<file path="config.mk">
export PLATFORM = ihp-sg13g2
export DESIGN_NAME = coin_acceptor_flat
export DESIGN_NICKNAME = d
export VERILOG_FILES = /design/src/rtl/coin_acceptor_if.sv /design/src/rtl/coin_acceptor.sv /design/src/flat_wrapper.sv
export SDC_FILE = /design/constraint.sdc
export NUM_CORES = 1
export LEC_CHECK = 0
export BUFFER_PORTS_ARGS = -buffer_cell sg13g2_buf_2
export CAP_MARGIN = 10
export CELL_PAD_IN_SITES_DETAIL_PLACEMENT = 1
export CELL_PAD_IN_SITES_GLOBAL_PLACEMENT = 1
export CORE_MARGIN = 24
export CORE_UTILIZATION = 49
export CTS_BUF_LIST = sg13g2_buf_8
export DETAILED_ROUTE_END_ITERATION = 16
export HOLD_SLACK_MARGIN = 0.08
export PLACE_DENSITY_LB_ADDON = 0.1
export SLEW_MARGIN = 20
export SYNTH_ARGS = -nofsm -noshare
export SYNTH_HDL_FRONTEND = slang
export SYNTH_SLANG_ARGS = --single-unit
</file>
<file path="constraint.sdc">
create_clock -name clk_i -period 2.5 [get_ports clk_i]
set_input_delay 0.25 -clock clk_i [delete_from_list [all_inputs] [get_ports clk_i]]
set_output_delay 0.25 -clock clk_i [all_outputs]
set_load 0.01 [all_outputs]
</file>
<file path="src/rtl/coin_acceptor_if.sv">
// -----------------------------------------------------------------------------
// coin_acceptor_if
//   Deposit handshake between the coin acceptor (producer) and the dispenser
//   (consumer). A deposit transfers in any cycle where deposit_valid_o and
//   deposit_ready_i are both high.
//
//   Signals:
//     deposit_o        6  offered deposit in cents
//     deposit_valid_o  1  deposit_o is valid
//     deposit_ready_i  1  dispenser accepts the deposit
//
//   Modports:
//     master  producer side (coin_acceptor)
//     slave   consumer side (dispenser)
// -----------------------------------------------------------------------------
interface coin_acceptor_if;
   logic [5:0] deposit_o;
   logic       deposit_valid_o;
   logic       deposit_ready_i;

   modport master (
      output deposit_o,
      output deposit_valid_o,
      input  deposit_ready_i
   );

   modport slave (
      input  deposit_o,
      input  deposit_valid_o,
      output deposit_ready_i
   );
endinterface

</file>
<file path="src/rtl/coin_acceptor.sv">
// -----------------------------------------------------------------------------
// coin_acceptor
//   Credit accumulator for the vending datapath. Accepts single-cycle coin
//   pulses (5/10/25 cents), accumulates credit, and once credit reaches PRICE
//   offers the total to the dispenser over the deposit handshake. A customer
//   cancel refunds the accumulated credit. All outputs are registered.
//
//   Parameters:
//     PRICE           item price in cents (multiple of 5, PRICE+20 <= 63)
//     TIMEOUT_CYCLES  idle COLLECT cycles before auto-refund
//
//   Optional build macro:
//     COIN_TIMEOUT_EN  when defined, COLLECT auto-refunds after TIMEOUT_CYCLES
//                      cycles without a valid coin; otherwise COLLECT waits
//                      indefinitely and no counter is built.
//
//   Ports:
//     clk_i           clock, rising edge
//     rst_ni          asynchronous reset, active low
//     nickel_i        one-cycle pulse, 5-cent coin
//     dime_i          one-cycle pulse, 10-cent coin
//     quarter_i       one-cycle pulse, 25-cent coin
//     cancel_i        one-cycle pulse, customer cancel
//     dep_if          deposit handshake (master): deposit_o, deposit_valid_o,
//                     deposit_ready_i
//     refund_o        refunded amount in cents
//     refund_valid_o  one-cycle refund strobe
//     coin_reject_o   one-cycle pulse; coin returned, not credited
//     credit_o        current accumulated credit, for display
// -----------------------------------------------------------------------------
module coin_acceptor #(
   parameter int unsigned PRICE          = 20,
   parameter int unsigned TIMEOUT_CYCLES = 1024
) (
   input  logic                   clk_i,
   input  logic                   rst_ni,
   input  logic                   nickel_i,
   input  logic                   dime_i,
   input  logic                   quarter_i,
   input  logic                   cancel_i,
   coin_acceptor_if.master        dep_if,
   output logic [5:0]             refund_o,
   output logic                   refund_valid_o,
   output logic                   coin_reject_o,
   output logic [5:0]             credit_o
);

   // Elaboration-time guard on the parameter constraints that keep the 6-bit
   // credit adder from wrapping.
   if ((PRICE % 5) != 0 || PRICE == 0 || (PRICE + 20) > 63 || TIMEOUT_CYCLES < 1)
   begin : g_param_check
      $error("coin_acceptor: illegal PRICE or TIMEOUT_CYCLES");
   end

   localparam logic [5:0] PRICE_C = 6'(PRICE);

   typedef enum logic [1:0] {
      S_IDLE    = 2'd0,
      S_COLLECT = 2'd1,
      S_OFFER   = 2'd2,
      S_REFUND  = 2'd3
   } state_e;

   state_e     state_q, state_d;
   logic [5:0] credit_q, credit_d;
   logic [5:0] deposit_q, deposit_d;
   logic       dep_valid_q, dep_valid_d;
   logic [5:0] refund_q, refund_d;
   logic       refund_valid_q, refund_valid_d;
   logic       reject_q, reject_d;

   logic       coin_any;
   logic       coin_one;
   logic [5:0] coin_val;
   logic [5:0] credit_sum;

`ifdef COIN_TIMEOUT_EN
   localparam int unsigned TMO_W = $clog2(TIMEOUT_CYCLES + 1);
   localparam logic [TMO_W-1:0] TMO_LAST = TMO_W'(TIMEOUT_CYCLES - 1);

   logic [TMO_W-1:0] tmo_q, tmo_d;
`endif

   // Coin decode: only a single asserted coin line is a valid coin.
   always_comb begin
      coin_any = nickel_i | dime_i | quarter_i;
      coin_one = $onehot({nickel_i, dime_i, quarter_i});
      coin_val = '0;
      if (coin_one) begin
         if (nickel_i)      coin_val = 6'd5;
         else if (dime_i)   coin_val = 6'd10;
         else               coin_val = 6'd25;
      end
      credit_sum = credit_q + coin_val;
   end

   // Next-state and registered-output values. Output registers are loaded
   // with the values the next state presents, so a coin sampled in cycle N
   // is visible on credit_o / deposit_valid_o in cycle N+1.
   always_comb begin
      state_d        = state_q;
      credit_d       = credit_q;
      deposit_d      = '0;
      dep_valid_d    = 1'b0;
      refund_d       = '0;
      refund_valid_d = 1'b0;
      reject_d       = 1'b0;
`ifdef COIN_TIMEOUT_EN
      tmo_d          = '0;
`endif

      unique case (state_q)
         S_IDLE: begin
            // cancel_i is ignored here: there is nothing to refund.
            credit_d = '0;
            if (coin_one) begin
               credit_d = coin_val;
               if (coin_val >= PRICE_C) begin
                  state_d     = S_OFFER;
                  dep_valid_d = 1'b1;
                  deposit_d   = coin_val;
               end else begin
                  state_d = S_COLLECT;
               end
            end else if (coin_any) begin
               reject_d = 1'b1;
            end
         end

         S_COLLECT: begin
            if (cancel_i) begin
               // Cancel wins over any coin in the same cycle; that coin is
               // returned and only the prior credit is refunded.
               state_d        = S_REFUND;
               refund_d       = credit_q;
               refund_valid_d = 1'b1;
               reject_d       = coin_any;
            end else if (coin_one) begin
               credit_d = credit_sum;
               if (credit_sum >= PRICE_C) begin
                  state_d     = S_OFFER;
                  dep_valid_d = 1'b1;
                  deposit_d   = credit_sum;
               end
            end else begin
               reject_d = coin_any;
`ifdef COIN_TIMEOUT_EN
               // The transition fires on the cycle that would bring the count
               // to TIMEOUT_CYCLES, so exactly TIMEOUT_CYCLES idle cycles
               // elapse before the refund strobe.
               if (tmo_q == TMO_LAST) begin
                  state_d        = S_REFUND;
                  refund_d       = credit_q;
                  refund_valid_d = 1'b1;
               end else begin
                  tmo_d = tmo_q + 1'b1;
               end
`endif
            end
         end

         S_OFFER: begin
            // Sale is committed: cancel ignored, coins returned.
            reject_d = coin_any;
            if (dep_valid_q && dep_if.deposit_ready_i) begin
               state_d  = S_IDLE;
               credit_d = '0;
            end else begin
               dep_valid_d = 1'b1;
               deposit_d   = credit_q;
            end
         end

         S_REFUND: begin
            reject_d = coin_any;
            state_d  = S_IDLE;
            credit_d = '0;
         end

         default: begin
            state_d  = S_IDLE;
            credit_d = '0;
         end
      endcase
   end

   always_ff @(posedge clk_i or negedge rst_ni) begin
      if (!rst_ni) begin
         state_q        <= S_IDLE;
         credit_q       <= '0;
         deposit_q      <= '0;
         dep_valid_q    <= 1'b0;
         refund_q       <= '0;
         refund_valid_q <= 1'b0;
         reject_q       <= 1'b0;
      end else begin
         state_q        <= state_d;
         credit_q       <= credit_d;
         deposit_q      <= deposit_d;
         dep_valid_q    <= dep_valid_d;
         refund_q       <= refund_d;
         refund_valid_q <= refund_valid_d;
         reject_q       <= reject_d;
      end
   end

`ifdef COIN_TIMEOUT_EN
   // Held at 0 outside COLLECT because tmo_d defaults to 0 in other states.
   always_ff @(posedge clk_i or negedge rst_ni) begin
      if (!rst_ni) begin
         tmo_q <= '0;
      end else begin
         tmo_q <= tmo_d;
      end
   end
`endif

   assign dep_if.deposit_o       = deposit_q;
   assign dep_if.deposit_valid_o = dep_valid_q;
   assign refund_o               = refund_q;
   assign refund_valid_o         = refund_valid_q;
   assign coin_reject_o          = reject_q;
   assign credit_o               = credit_q;

endmodule

</file>
<file path="src/flat_wrapper.sv">
// flat-port wrapper written by rule: the top's interface ports become plain ports
module coin_acceptor_flat 
#(
   parameter int unsigned PRICE          = 20,
   parameter int unsigned TIMEOUT_CYCLES = 1024
)
  (clk_i, rst_ni, nickel_i, dime_i, quarter_i, cancel_i, refund_o, refund_valid_o, coin_reject_o, credit_o, dep_if_deposit_o, dep_if_deposit_valid_o, dep_if_deposit_ready_i);
  coin_acceptor_if dep_if_i ();
  input  logic clk_i;
  input  logic rst_ni;
  input  logic nickel_i;
  input  logic dime_i;
  input  logic quarter_i;
  input  logic cancel_i;
  output logic [5:0] refund_o;
  output logic refund_valid_o;
  output logic coin_reject_o;
  output logic [5:0] credit_o;
  output wire logic [$bits(dep_if_i.deposit_o)-1:0] dep_if_deposit_o;
  output wire logic [$bits(dep_if_i.deposit_valid_o)-1:0] dep_if_deposit_valid_o;
  input wire logic [$bits(dep_if_i.deposit_ready_i)-1:0] dep_if_deposit_ready_i;
  assign dep_if_deposit_o = dep_if_i.deposit_o;
  assign dep_if_deposit_valid_o = dep_if_i.deposit_valid_o;
  assign dep_if_i.deposit_ready_i = dep_if_deposit_ready_i;
  coin_acceptor #(.PRICE(PRICE), .TIMEOUT_CYCLES(TIMEOUT_CYCLES)) u_core (.clk_i(clk_i), .rst_ni(rst_ni), .nickel_i(nickel_i), .dime_i(dime_i), .quarter_i(quarter_i), .cancel_i(cancel_i), .dep_if(dep_if_i), .refund_o(refund_o), .refund_valid_o(refund_valid_o), .coin_reject_o(coin_reject_o), .credit_o(credit_o));
endmodule
</file>
# --- Word-level counts from Yosys, hierarchy flattened ---
# Cells that the tools add are included.
word_totals:
  latch_bits: 0
  romBits: 0
  mem_count: 0
  ram_bits: 0
  wordCells: 66
  register_bits: 23
op_classes:
  magnitude_cmp: 2
  addsub: 3
  n_reduce_logical: 5
  shifts: 0
  n_mux: 37
  mul: 0
  bitwise_logic: 2
  n_div: 0
  n_eq_ne: 10
op_table:
  columns: ["operator", "n"]
  rows:
  - ["two-way mux 6 bit", 13]
  - ["case mux 6 bit (4 select lines)", 1]
  - ["case mux 6 bit (3 select lines)", 1]
  - ["greater-or-equal comparator 6 x 5 -> 1 bit, second input constant", 2]
  - ["two-way mux 1 bit", 12]
  - ["two-way mux 2 bit", 6]
  - ["case mux 2 bit (4 select lines)", 1]
  - ["adder 6 bit", 1]
  - ["inequality test 2 x 1 -> 1 bit, second input constant", 3]
  - ["inequality test 3 x 2 -> 1 bit, second input constant", 2]
  - ["case mux 1 bit (3 select lines)", 2]
  - ["two-way mux 5 bit", 1]
  - ["equality test 2 x 1 -> 1 bit, second input constant", 2]
  - ["equality test 2 bit, second input constant", 2]
  - ["AND reduction 4 bit", 1]
  - ["adder 1 x 1 -> 2 bit", 1]
  - ["adder 2 x 1 -> 2 bit", 1]
  - ["zero test 2 bit", 1]
  - ["inequality test 2 bit, second input constant", 1]
  - ["bitwise OR 1 bit", 2]
  - ["AND reduction 2 bit", 1]
  - ["OR reduction 2 bit", 1]
  - ["logical AND 1 bit", 1]

# --- Longest topological paths before layout ---
# Gate-level depths: netlist (run 1).
logic_depth:
  depth_word: 10
  depth_mapped: 10
  mapped_depth_nobuf: 8

# --- Worst setup path before layout (run 1) ---
# Ideal clock, no wire load.
synth_path:
  kind: "input to register"
  startpoint: "in nickel_i"
  endpoint: "reg u_core.deposit_q[1] (netlist: u_core.dep_if.deposit_o[1])"
  path_slack_ns: 1.020
  t_arrival_ns: 1.350
  cell_stages: 10
  cell_sequence: "buf_8 > nand2b_1 > nand3b_1 > a221oi_1 > and2_1 > a221oi_1 > o21ai_1 > buf_8 > nand4_1 > a22oi_1"
synth_via:
  elab_chain_cells: 9
synth_rtl:
  columns: ["item", "line_no", "rtl"]
  rows:
  - ["start, declared", "flat_wrapper.sv:11", "input logic nickel_i;"]
  - ["adder 2 x 1 -> 2 bit (implied by the code)", "coin_acceptor.sv:87", "coin_one = $onehot({nickel_i, dime_i, quarter_i});"]
  - ["equality test 2 x 1 -> 1 bit", "coin_acceptor.sv:87", null]
  - ["two-way mux 6 bit", "coin_acceptor.sv:89", "if (coin_one) begin"]
  - ["adder 6 bit", "coin_acceptor.sv:94", "credit_sum = credit_q + coin_val;"]
  - ["greater-or-equal comparator 6 x 5 -> 1 bit", "coin_acceptor.sv:140", "if (credit_sum >= PRICE_C) begin"]
  - ["two-way mux 6 bit", "coin_acceptor.sv:140", null]
  - ["two-way mux 6 bit", "coin_acceptor.sv:138", "end else if (coin_one) begin"]
  - ["two-way mux 6 bit", "coin_acceptor.sv:131", "if (cancel_i) begin"]
  - ["case mux 6 bit (3 select lines) (*)", "coin_acceptor.sv:112", "unique case (state_q)"]
  - ["via u_core.deposit_d[1]", "coin_acceptor.sv:66", "logic [5:0] deposit_q, deposit_d;"]
  - ["end signal, assigned", "coin_acceptor.sv:199", "deposit_q <= deposit_d;"]
  - ["end, declared", "coin_acceptor.sv:66", null]
# Mark *: on every way through the listed nets, which the timed path passes. The rest lies on a longest branch.
# A chain may end at the register's enable or synchronous reset.

# --- Final worst setup path (run 1) ---
layout_path:
  startpoint: "in nickel_i"
  endpoint: "reg u_core.deposit_q[0] (netlist: u_core.dep_if.deposit_o[0])"
# The elaborated chain is that of the path after synthesis.

==> metrics.txt, run 1 <==
status=finished clean; critical-path cell list=buf_2, buf_1, buf_2, nand3b_1, o21ai_1, a221oi_1, nand2_1, and2_1, a221oi_1, buf_1, nand4_1, nand4_1; HP Class=primary input to asynchronous set/reset pin; Synth Warn #=1; fin. max-slew vios=0; Post-Syn Instances=209; RSZ-0062 raised after global routing=false; CTS max path bufs=2; DR iter-0 viols=191; layout net count=257; drt first pass iters=4; n_taps=0; minimum hold slack=358 ps; initial antenna violation count=0; post-route cell area=3220 µm²; CTS buffer count=5; later-pin clock latency in the skew report=140 ps; Post-CTS Setup Inserts=0; Highest Clock Rate=477 MHz; initial core utilization=52.4%; Worst R2R Start=u_core.credit_o[1]; routed via count=1709; RD Place Congestion=0.520; DRC violations left=0; Routed wire per std cell=28.3 µm; RR Endpoint=u_core.dep_if.deposit_o[1]; delay-heaviest family, CP=simple AND/OR/NAND/NOR gates; Routed WL=7050 µm; share of the clock period used by the worst path=83.9%; slowest cell on the critical path=a221oi_1; CP peak stage delay=290 ps; Die W=125 µm; Cell Area, Placed=3090 µm²; Critical Path Sink Type=register; Core Box Area=5520 µm²; via/cell ratio=6.86; Cell Count, Final, Fillers Out=249; Yosys cell types=26; Fin. Hold Viols=0; Layout Skew=2.45 ps; share of cells above drive strength 1=13.7%; worst setup path class=primary input to register; synthesis-to-finish area growth=11.3%; first-pass GRT wire length=11000 µm; Leak=129 nW; CTS Root Cell=buf_8; R2R depth=10; port bufs=27; vias in the first global route=1648; Final TNS setup=0 ps; Mapped Area=2890 µm²; final core area utilization=58.3%; total congestion overflow=0; Reg clk slew, reported paths=30 ps; # rows=19; Worst R2R Setup Slack=440 ps; max_slew headroom=85.1%; Finish-stage setup viols=0; CP Launch Type=primary input; Resize count post-CTS=0; H-tree Lvls=2; Syn Area/Cell=13.8 µm²; max-fanout violation count=0; HPWL after detailed placement=5730 µm; Mapped Nets=216; Placed Instances=243; total track usage=6.28%; Ant. Diodes=0; crit path time final=2100 ps; Post-DRT Antenna Nets=0; DIE AREA=15600 µm²; worst slew pin tran=373 ps; register bit total from synthesis=23; # Max-Cap Violations=0; IO Count=28; critical path arrival=2110 ps; post-synthesis sequential area ratio=39.0%; Worst VDD drop=1580 µV; CP bufs+invs=4; CP max FO=8; CTS Hold Bufs=0; Die Y=125 µm; CTS sink count=23; maximum number of pins on one net before global-route repair=9; power density over cell area=442 nW/µm²; CTS tree=done; CP required=2510 ps
==> stage by stage <==
step	setup WS (ps)	total power, mW
2_1_floorplan	1020	1.03
3_3_place_gp	500	1.16
3_5_place_dp	346	1.19
4_1_cts	446	1.42
5_1_grt	270	1.50
6_report	403	1.42
==> cells in the final DEF (no fill, tap or decap), types with 2 or more instances in the layout <==
master and count:
a21o_1 2, a21oi_1 16, a221oi_1 6, a22oi_1 6, and2_1 10, buf_1 17
buf_2 28, buf_8 5, dfrbpq_1 23, inv_1 12, nand2_1 27, nand2b_1 8
nand3_1 11, nand3b_1 5, nand4_1 5, nor2_1 25, nor3_1 11, o21ai_1 19
xnor2_1 7
==> cells in the mapped netlist <==
library cell   n  area (µm²)
a21o_1         2        25.4
a21oi_1       16         145
a221oi_1       6        87.1
a22oi_1        6        65.1
and2_1        10        90.7
and4_1         1        14.5
buf_1          2        14.5
buf_2          3        27.2
buf_4          1        14.5
buf_8          5         118
dfrbpq_1      23        1130
inv_1         11        59.9
nand2_1       27         196
nand2b_1       8        72.6
nand3_1       11        99.8
nand3b_1       5        63.5
nand4_1        5        54.4
nor2_1        25         181
nor2_2         1        10.9
nor2b_1        1        9.07
nor3_1        11        99.8
nor4_1         1        10.9
o21ai_1       19         172
or4_1          1        14.5
xnor2_1        7         102
xor2_1         1        14.5
==> worst max path at each step <==
stage	to	slack, ps	startpoint	cells after the start
global placement	u_core.dep_if.deposit_o[0]	500	nickel_i	12
global route	u_core.dep_if.deposit_o[1]	270	u_core.credit_o[1]	10
detailed placement	u_core.dep_if.deposit_o[0]	350	nickel_i	12
floorplan	u_core.dep_if.deposit_o[1]	1020	nickel_i	10
finish	u_core.dep_if.deposit_o[0]	400	nickel_i	12
CTS	u_core.dep_if.deposit_o[1]	450	u_core.credit_o[1]	10
==> power breakdown <==
| group | internal [mW] | switching [mW] | total, mW |
|---|---|---|---|
| sequential | 0.629 | 0.0544 | 0.684 |
| combinational | 0.171 | 0.331 | 0.502 |
| clock | 0.148 | 0.0868 | 0.235 |
==> layer usage <==
layer	vias to the layer above	global-route usage, %	wire, µm
Metal4	0	0.178	451
Metal1	825	-	-
Metal3	82	8.89	2930
Metal2	802	17.1	3670
Metal5	-	0	0
==> state kept, by name (all words and copies together), names as in the netlist <==
signal	cells
u_core.credit_o	6
u_core.dep_if.deposit_o	6
u_core.refund_o	6
u_core.state_q	2
u_core.coin_reject_o	1
u_core.dep_if.deposit_valid_o	1
u_core.refund_valid_o	1
==> worst reg2reg max path: stages (launching register included) <==
cell      delay (ps)
dfrbpq_1         280
buf_1            190
and2_1           150
nand3b_1          90
a221oi_1         300
and2_1           160
a221oi_1         100
o21ai_1          210
buf_1            190
nand4_1          150
a22oi_1          110
==> layout make-up <==
type / instances / area, µm²
Timing Repair Buffer: 45 / 377
Sequential cell: 23 / 1130
Multi-Input combinational cell: 164 / 1530
Clock buffer: 5 / 118
Clock inverter: 1 / 5.44
Inverter: 11 / 59.9
Fill cell: 411 / 2300
==> kinds of logic after synthesis <==
kind of cell / Yosys count / synth area share [%]
compound gates: 49 / 17.1
xor+xnor: 8 / 4.02
buf+inv: 22 / 8.10
simple gates: 107 / 31.8
flops: 23 / 39.0
Note: power is estimated with default switching activity, not from simulation.
==> inputs of run 2 (changes only) <==
--- a/config.mk
+++ b/config.mk
@@ -10,7 +10,7 @@
 export CELL_PAD_IN_SITES_DETAIL_PLACEMENT = 1
 export CELL_PAD_IN_SITES_GLOBAL_PLACEMENT = 1
 export CORE_MARGIN = 24
-export CORE_UTILIZATION = 49
+export CORE_UTILIZATION = 45
 export CTS_BUF_LIST = sg13g2_buf_8
 export DETAILED_ROUTE_END_ITERATION = 16
 export HOLD_SLACK_MARGIN = 0.08
==> constraint.sdc (replaced) <==
create_clock -name clk_i -period 1.95 [get_ports clk_i]
set_input_delay 0.195 -clock clk_i [delete_from_list [all_inputs] [get_ports clk_i]]
set_output_delay 0.195 -clock clk_i [all_outputs]
set_load 0.01 [all_outputs]
==> metrics.txt, run 2 (synthesized netlist as in run 1, its figures left out) <==
status=finished clean; Core Box Area=6020 µm² (+9.2%); initial core utilization=48.0% (-4.4 points); total congestion overflow=0 (unchanged); CP bufs+invs=3 (-1); Routed wire per std cell=26.9 µm (-4.9%); CTS max path bufs=2 (unchanged); Die W=128 µm (+2.7%); CP max FO=7 (-1); origin of the worst setup path=u_core.credit_o[2]; drt first pass iters=4 (unchanged); Flop pwr share=47.9% (-0.2 points); Critical Path Sink Type=register; switching share of power=32.8% (-0.40 points); DR iter-0 viols=108 (-43%); CTS tree=done; Top Usage Layer GRT=Metal2; CP peak stage delay=290 ps (about the same); Metal3 Usage GRT=9.29% (+0.40 points); Post-DRT Antenna Nets=0 (unchanged); Register Area=1130 µm² (unchanged); Final TNS setup=0 ps (unchanged); combinational share of power=35.5% (+0.2 points); port bufs=27 (unchanged); initial antenna violation count=0 (unchanged); HPWL after detailed placement=5600 µm (-2.3%); delay-heaviest family, CP=compound AO/OA/AOI/OAI gates; Ant. Diodes=0 (unchanged); IO Count=28 (unchanged); CP required=1960 ps (-550 ps); slowest cell on the critical path=o21ai_1; share of the clock period used by the worst path=90.1%; Layout Skew=4.40 ps (+1.95 ps); # rows=20 (+1); max-fanout violation count=0 (unchanged); # Max-Cap Violations=0 (unchanged); routed via count=1660 (-2.9%); total track usage=5.93% (-0.35 points); first-pass GRT wire length=10700 µm (-2.5%); CP Launch Type=register; CTS sink count=23 (unchanged); area of the multi-input gates=1530 µm² (unchanged); later-pin clock latency in the skew report=140 ps (about the same); crit path time final=1760 ps; internal power=1.22 mW (+29%); RSZ-0062 raised after global routing=false; CTS buffer count=5 (unchanged); vias in the first global route=1680 (+1.9%); layout net count=264 (+2.7%); Finish-stage setup viols=0 (unchanged); worst slew pin tran=344 ps (-28.6 ps); Leak=158 nW (+22%); synthesis-to-finish area growth=13.3%; Worst VDD drop=5590 µV (+250%); share of cells above drive strength 1=14.8% (+1.2 points); Metal4 GRT Util=0% (-0.18 points); critical-path cell list=buf_2, inv_1, nor2_1, o21ai_1, nand2_1, nor4_1, o21ai_1, buf_1, nand3_1, a22oi_1; sw power=598 µW (+27%); via/cell ratio=6.48 (-5.5%); HP Class=primary input to asynchronous set/reset pin; Metal2 Usage GRT=15.1% (-1.9 points); Routed WL=6890 µm (-2.2%); maximum number of pins on one net before global-route repair=9 (unchanged); RD Place Congestion=0.481 (-7.6%); DRC violations left=0 (unchanged); Reg clk slew, reported paths=30 ps (about the same); H-tree Lvls=2 (unchanged); Die Y=128 µm (+2.7%); critical path arrival=1770 ps (-340 ps); Clk pwr share=16.6% (about the same); power density over cell area=556 nW/µm² (+26%); max_slew headroom=86.3% (+1.1 points); Total Power=1.82 mW (+28%); CTS Root Cell=buf_8; Worst path most repeated cell=o21ai_1; commonest non-fill, non-tap cells in the layout=buf_2, nand2_1, nor2_1; n_taps=0 (unchanged); Highest Clock Rate=569 MHz; Fin. Hold Viols=0 (unchanged); fin. max-slew vios=0 (unchanged); Worst R2R Start=u_core.credit_o[2]; worst setup path class=register to register; commonest non-fill, non-tap cell in the layout=buf_2; # fillers=459 (+12%); DIE AREA=16400 µm² (+5.4%)
## run 2: area by class of cell
class                           count  area share [%]
Multi-Input combinational cell    164            46.7
Sequential cell                    23            34.4
Timing Repair Buffer               52            13.3
Clock buffer                        5            3.60
Inverter                           11            1.83
Clock inverter                      1           0.166
## run 2: repair_timing
item,CTS,global route
hold buffers,0,0
setup endpoints to repair,0,2
gates resized for setup,0,3
setup buffers,0,3
## run 2: power groups by stage
| stage | combinational, mW | clock, mW | sequential [mW] |
|---|---|---|---|
| floorplan | 0.430 | 0 | 0.885 |
| global placement | 0.617 | 0 | 0.875 |
| detailed placement | 0.635 | 0 | 0.881 |
| CTS | 0.640 | 0.308 | 0.875 |
| global route | 0.716 | 0.331 | 0.888 |
| finish | 0.646 | 0.302 | 0.873 |
## run 2: final timing paths
check	end	slack, ps	cells past startpoint
min	u_core.state_q[1]	280	1
min reg2reg	u_core.credit_o[5]	370	2
max reg2reg	u_core.state_q[1]	190	10
max	u_core.state_q[1]	190	10
min in group clk_i	u_core.state_q[1]	340	3
max in group asynchronous	u_core.dep_if.deposit_o[5]	1400	2
## run 2: per-layer routing
metal / share of wire, % / wire length (µm)
Metal5: 0 / 0
Metal3: 43 / 2950
Metal4: 3.4 / 233
Metal2: 54 / 3700
## run 2: worst reg2reg max path, delay by kind of cell (launching register included)
kind / cells / stage delay, ps
and+or+nand+nor: 4 / 370
AOI/OAI and AO/OA: 3 / 560
buffers and inverters: 3 / 430
DFF: 1 / 270
## run 2: metrics by stage
| step | util (%) | setup WS (ps) | cells | area (µm²) | hold WS (ps) |
|---|---|---|---|---|---|
| 2_1_floorplan | - | 475 | 209 | 2890 | 292 |
| 3_3_place_gp | 51.9 | 145 | 247 | 3120 | 353 |
| 3_5_place_dp | 51.9 | 75.6 | 247 | 3120 | 364 |
| 4_1_cts | 53.9 | 131 | 253 | 3250 | 270 |
| 5_1_grt | 54.4 | 1.67 | 256 | 3270 | 277 |
| 6_report | 54.4 | 193 | 256 | 3270 | 276 |
==> inputs of run 3 (changes only) <==
--- a/config.mk
+++ b/config.mk
@@ -15,6 +15,7 @@
 export DETAILED_ROUTE_END_ITERATION = 16
 export HOLD_SLACK_MARGIN = 0.08
 export PLACE_DENSITY_LB_ADDON = 0.1
+export RECOVER_POWER = 50
 export SLEW_MARGIN = 20
 export SYNTH_ARGS = -nofsm -noshare
 export SYNTH_HDL_FRONTEND = slang
==> metrics.txt, run 3 (synthesized netlist as in run 1, its figures left out) <==
port bufs=27 (unchanged); RSZ-0062 raised after global routing=false; # rows=20 (unchanged); total track usage=5.93% (unchanged); later-pin clock latency in the skew report=140 ps (about the same); Final TNS setup=0 ps (unchanged); CP required=1960 ps (about the same); CTS Root Cell=buf_8; status=finished clean; Routed wire per std cell=26.9 µm (about the same); Post-DRT Antenna Nets=0 (unchanged); HP Class=primary input to asynchronous set/reset pin; combinational share of power=35.2% (-0.3 points); Fin. Hold Viols=0 (unchanged); CP max FO=7 (unchanged); commonest non-fill, non-tap cells in the layout=buf_1, nand2_1, nor2_1; power density over cell area=557 nW/µm² (+0.20%); Layout Skew=4.39 ps (-0.00913 ps); IO Count=28 (unchanged); Clk pwr share=16.7% (about the same); max_slew headroom=86.3% (about the same); Critical Path Sink Type=register; routed via count=1661 (+0.060%); internal power=1.22 mW (-0.60%); critical-path cell list=buf_2, inv_1, nor2_1, o21ai_1, nand2_1, nor4_1, o21ai_1, buf_1, nand3_1, a22oi_1; initial antenna violation count=0 (unchanged); sw power=598 µW (about the same); DRC violations left=0 (unchanged); switching share of power=33.0% (+0.13 points); Finish-stage setup viols=0 (unchanged); Worst path most repeated cell=o21ai_1; CTS tree=done; Reg clk slew, reported paths=30 ps (about the same); CP peak stage delay=290 ps (about the same); worst slew pin tran=344 ps (-0.0422 ps); n_taps=0 (unchanged); initial core utilization=48.0% (unchanged); Worst VDD drop=5610 µV (+0.25%); Die W=128 µm (unchanged); share of the clock period used by the worst path=90.2% (+0.12 points); RD Place Congestion=0.481 (unchanged); CTS buffer count=5 (unchanged); DIE AREA=16400 µm² (unchanged); critical path arrival=1770 ps (about the same); share of cells above drive strength 1=10.5% (-4.3 points); Flop pwr share=48.1% (+0.2 points); total congestion overflow=0 (unchanged); max-fanout violation count=0 (unchanged); # Max-Cap Violations=0 (unchanged); CTS sink count=23 (unchanged); Routed WL=6890 µm (about the same); drt first pass iters=4 (unchanged); CP Launch Type=register; commonest non-fill, non-tap cell in the layout=buf_1; via/cell ratio=6.49 (about the same); H-tree Lvls=2 (unchanged); minimum hold slack=338 ps (+62.2 ps); slowest cell on the critical path=o21ai_1; Ant. Diodes=0 (unchanged); worst setup path class=register to register; DR iter-0 viols=117 (+8.3%); maximum number of pins on one net before global-route repair=9 (unchanged); Core Box Area=6020 µm² (unchanged); vias in the first global route=1680 (unchanged); layout net count=264 (unchanged); Leak=159 nW (+0.92%); synthesis-to-finish area growth=12.6%; crit path time final=1760 ps (+2.28 ps); Die Y=128 µm (unchanged); Total Power=1.81 mW (-0.41%); CTS max path bufs=2 (unchanged); first-pass GRT wire length=10700 µm (unchanged); Highest Clock Rate=568 MHz (-0.13%); HPWL after detailed placement=5600 µm (unchanged); fin. max-slew vios=0 (unchanged)
-- run 3: cell count changes in the layout (fill, tap and decap cells not counted) --
cell | before | now
buf_1 | 20 | 31
buf_2 | 32 | 21
-- run 3: critical path, delay by kind of cell, from the launching register on --
kind	cells	cell delay, ps
compound gates	3	560
flops	1	270
simple gates	4	380
buf+inv	3	430
-- run 3: power by group through the flow --
stage / clock [mW] / sequential (mW) / combinational, mW
2_1_floorplan: 0 / 0.885 / 0.430
3_3_place_gp: 0 / 0.875 / 0.617
3_5_place_dp: 0 / 0.881 / 0.635
4_1_cts: 0.308 / 0.875 / 0.640
5_1_grt: 0.331 / 0.888 / 0.709
6_report: 0.303 / 0.873 / 0.639
-- run 3: layer usage --
layer,vias up,routed length (µm),track usage (%)
Metal5,-,0,0
Metal1,839,-,-
Metal2,785,3710,15.1
Metal4,0,233,0
Metal3,37,2940,9.29
-- run 3: path summary, 6_finish.rpt --
kind | startpoint | endpoint | slack (ps) | depth (start not counted)
setup / recovery | u_core.credit_o[2] | u_core.state_q[1] | 190 | 10
hold / removal | rst_ni | u_core.state_q[1] | 340 | 1
setup reg to reg | u_core.credit_o[2] | u_core.state_q[1] | 190 | 10
hold reg to reg | u_core.credit_o[5] | u_core.credit_o[5] | 370 | 2
max in group asynchronous | rst_ni | u_core.dep_if.deposit_o[5] | 1340 | 2
min in group clk_i | cancel_i | u_core.state_q[1] | 340 | 3
-- run 3: area by class of cell --
class | count | area, µm²
timing repair buffer | 52 | 415
clock buffer | 5 | 118
fill | 456 | 2770
clock inverter | 1 | 5.44
sequential | 23 | 1130
multi-input combinational | 164 | 1530
inverter | 11 | 59.9
-- run 3: metrics by stage --
stage / cell area, µm² / cells / utilization [%] / setup WS [ps]
global route: 3260 / 256 / 54.0 / 1.67
global placement: 3120 / 247 / 51.9 / 145
CTS: 3250 / 253 / 53.9 / 131
detailed placement: 3120 / 247 / 51.9 / 75.6
floorplan: 2890 / 209 / - / 475
finish: 3260 / 256 / 54.0 / 191
-- run 3: what timing repair did --
item                                    in CTS  in global routing
hold endpoints to repair                     0                  0
endpoints found under the setup margin       0                  2
gates resized for setup                      0                  3
hold buffers                                 0                  0
setup buffers                                0                  3
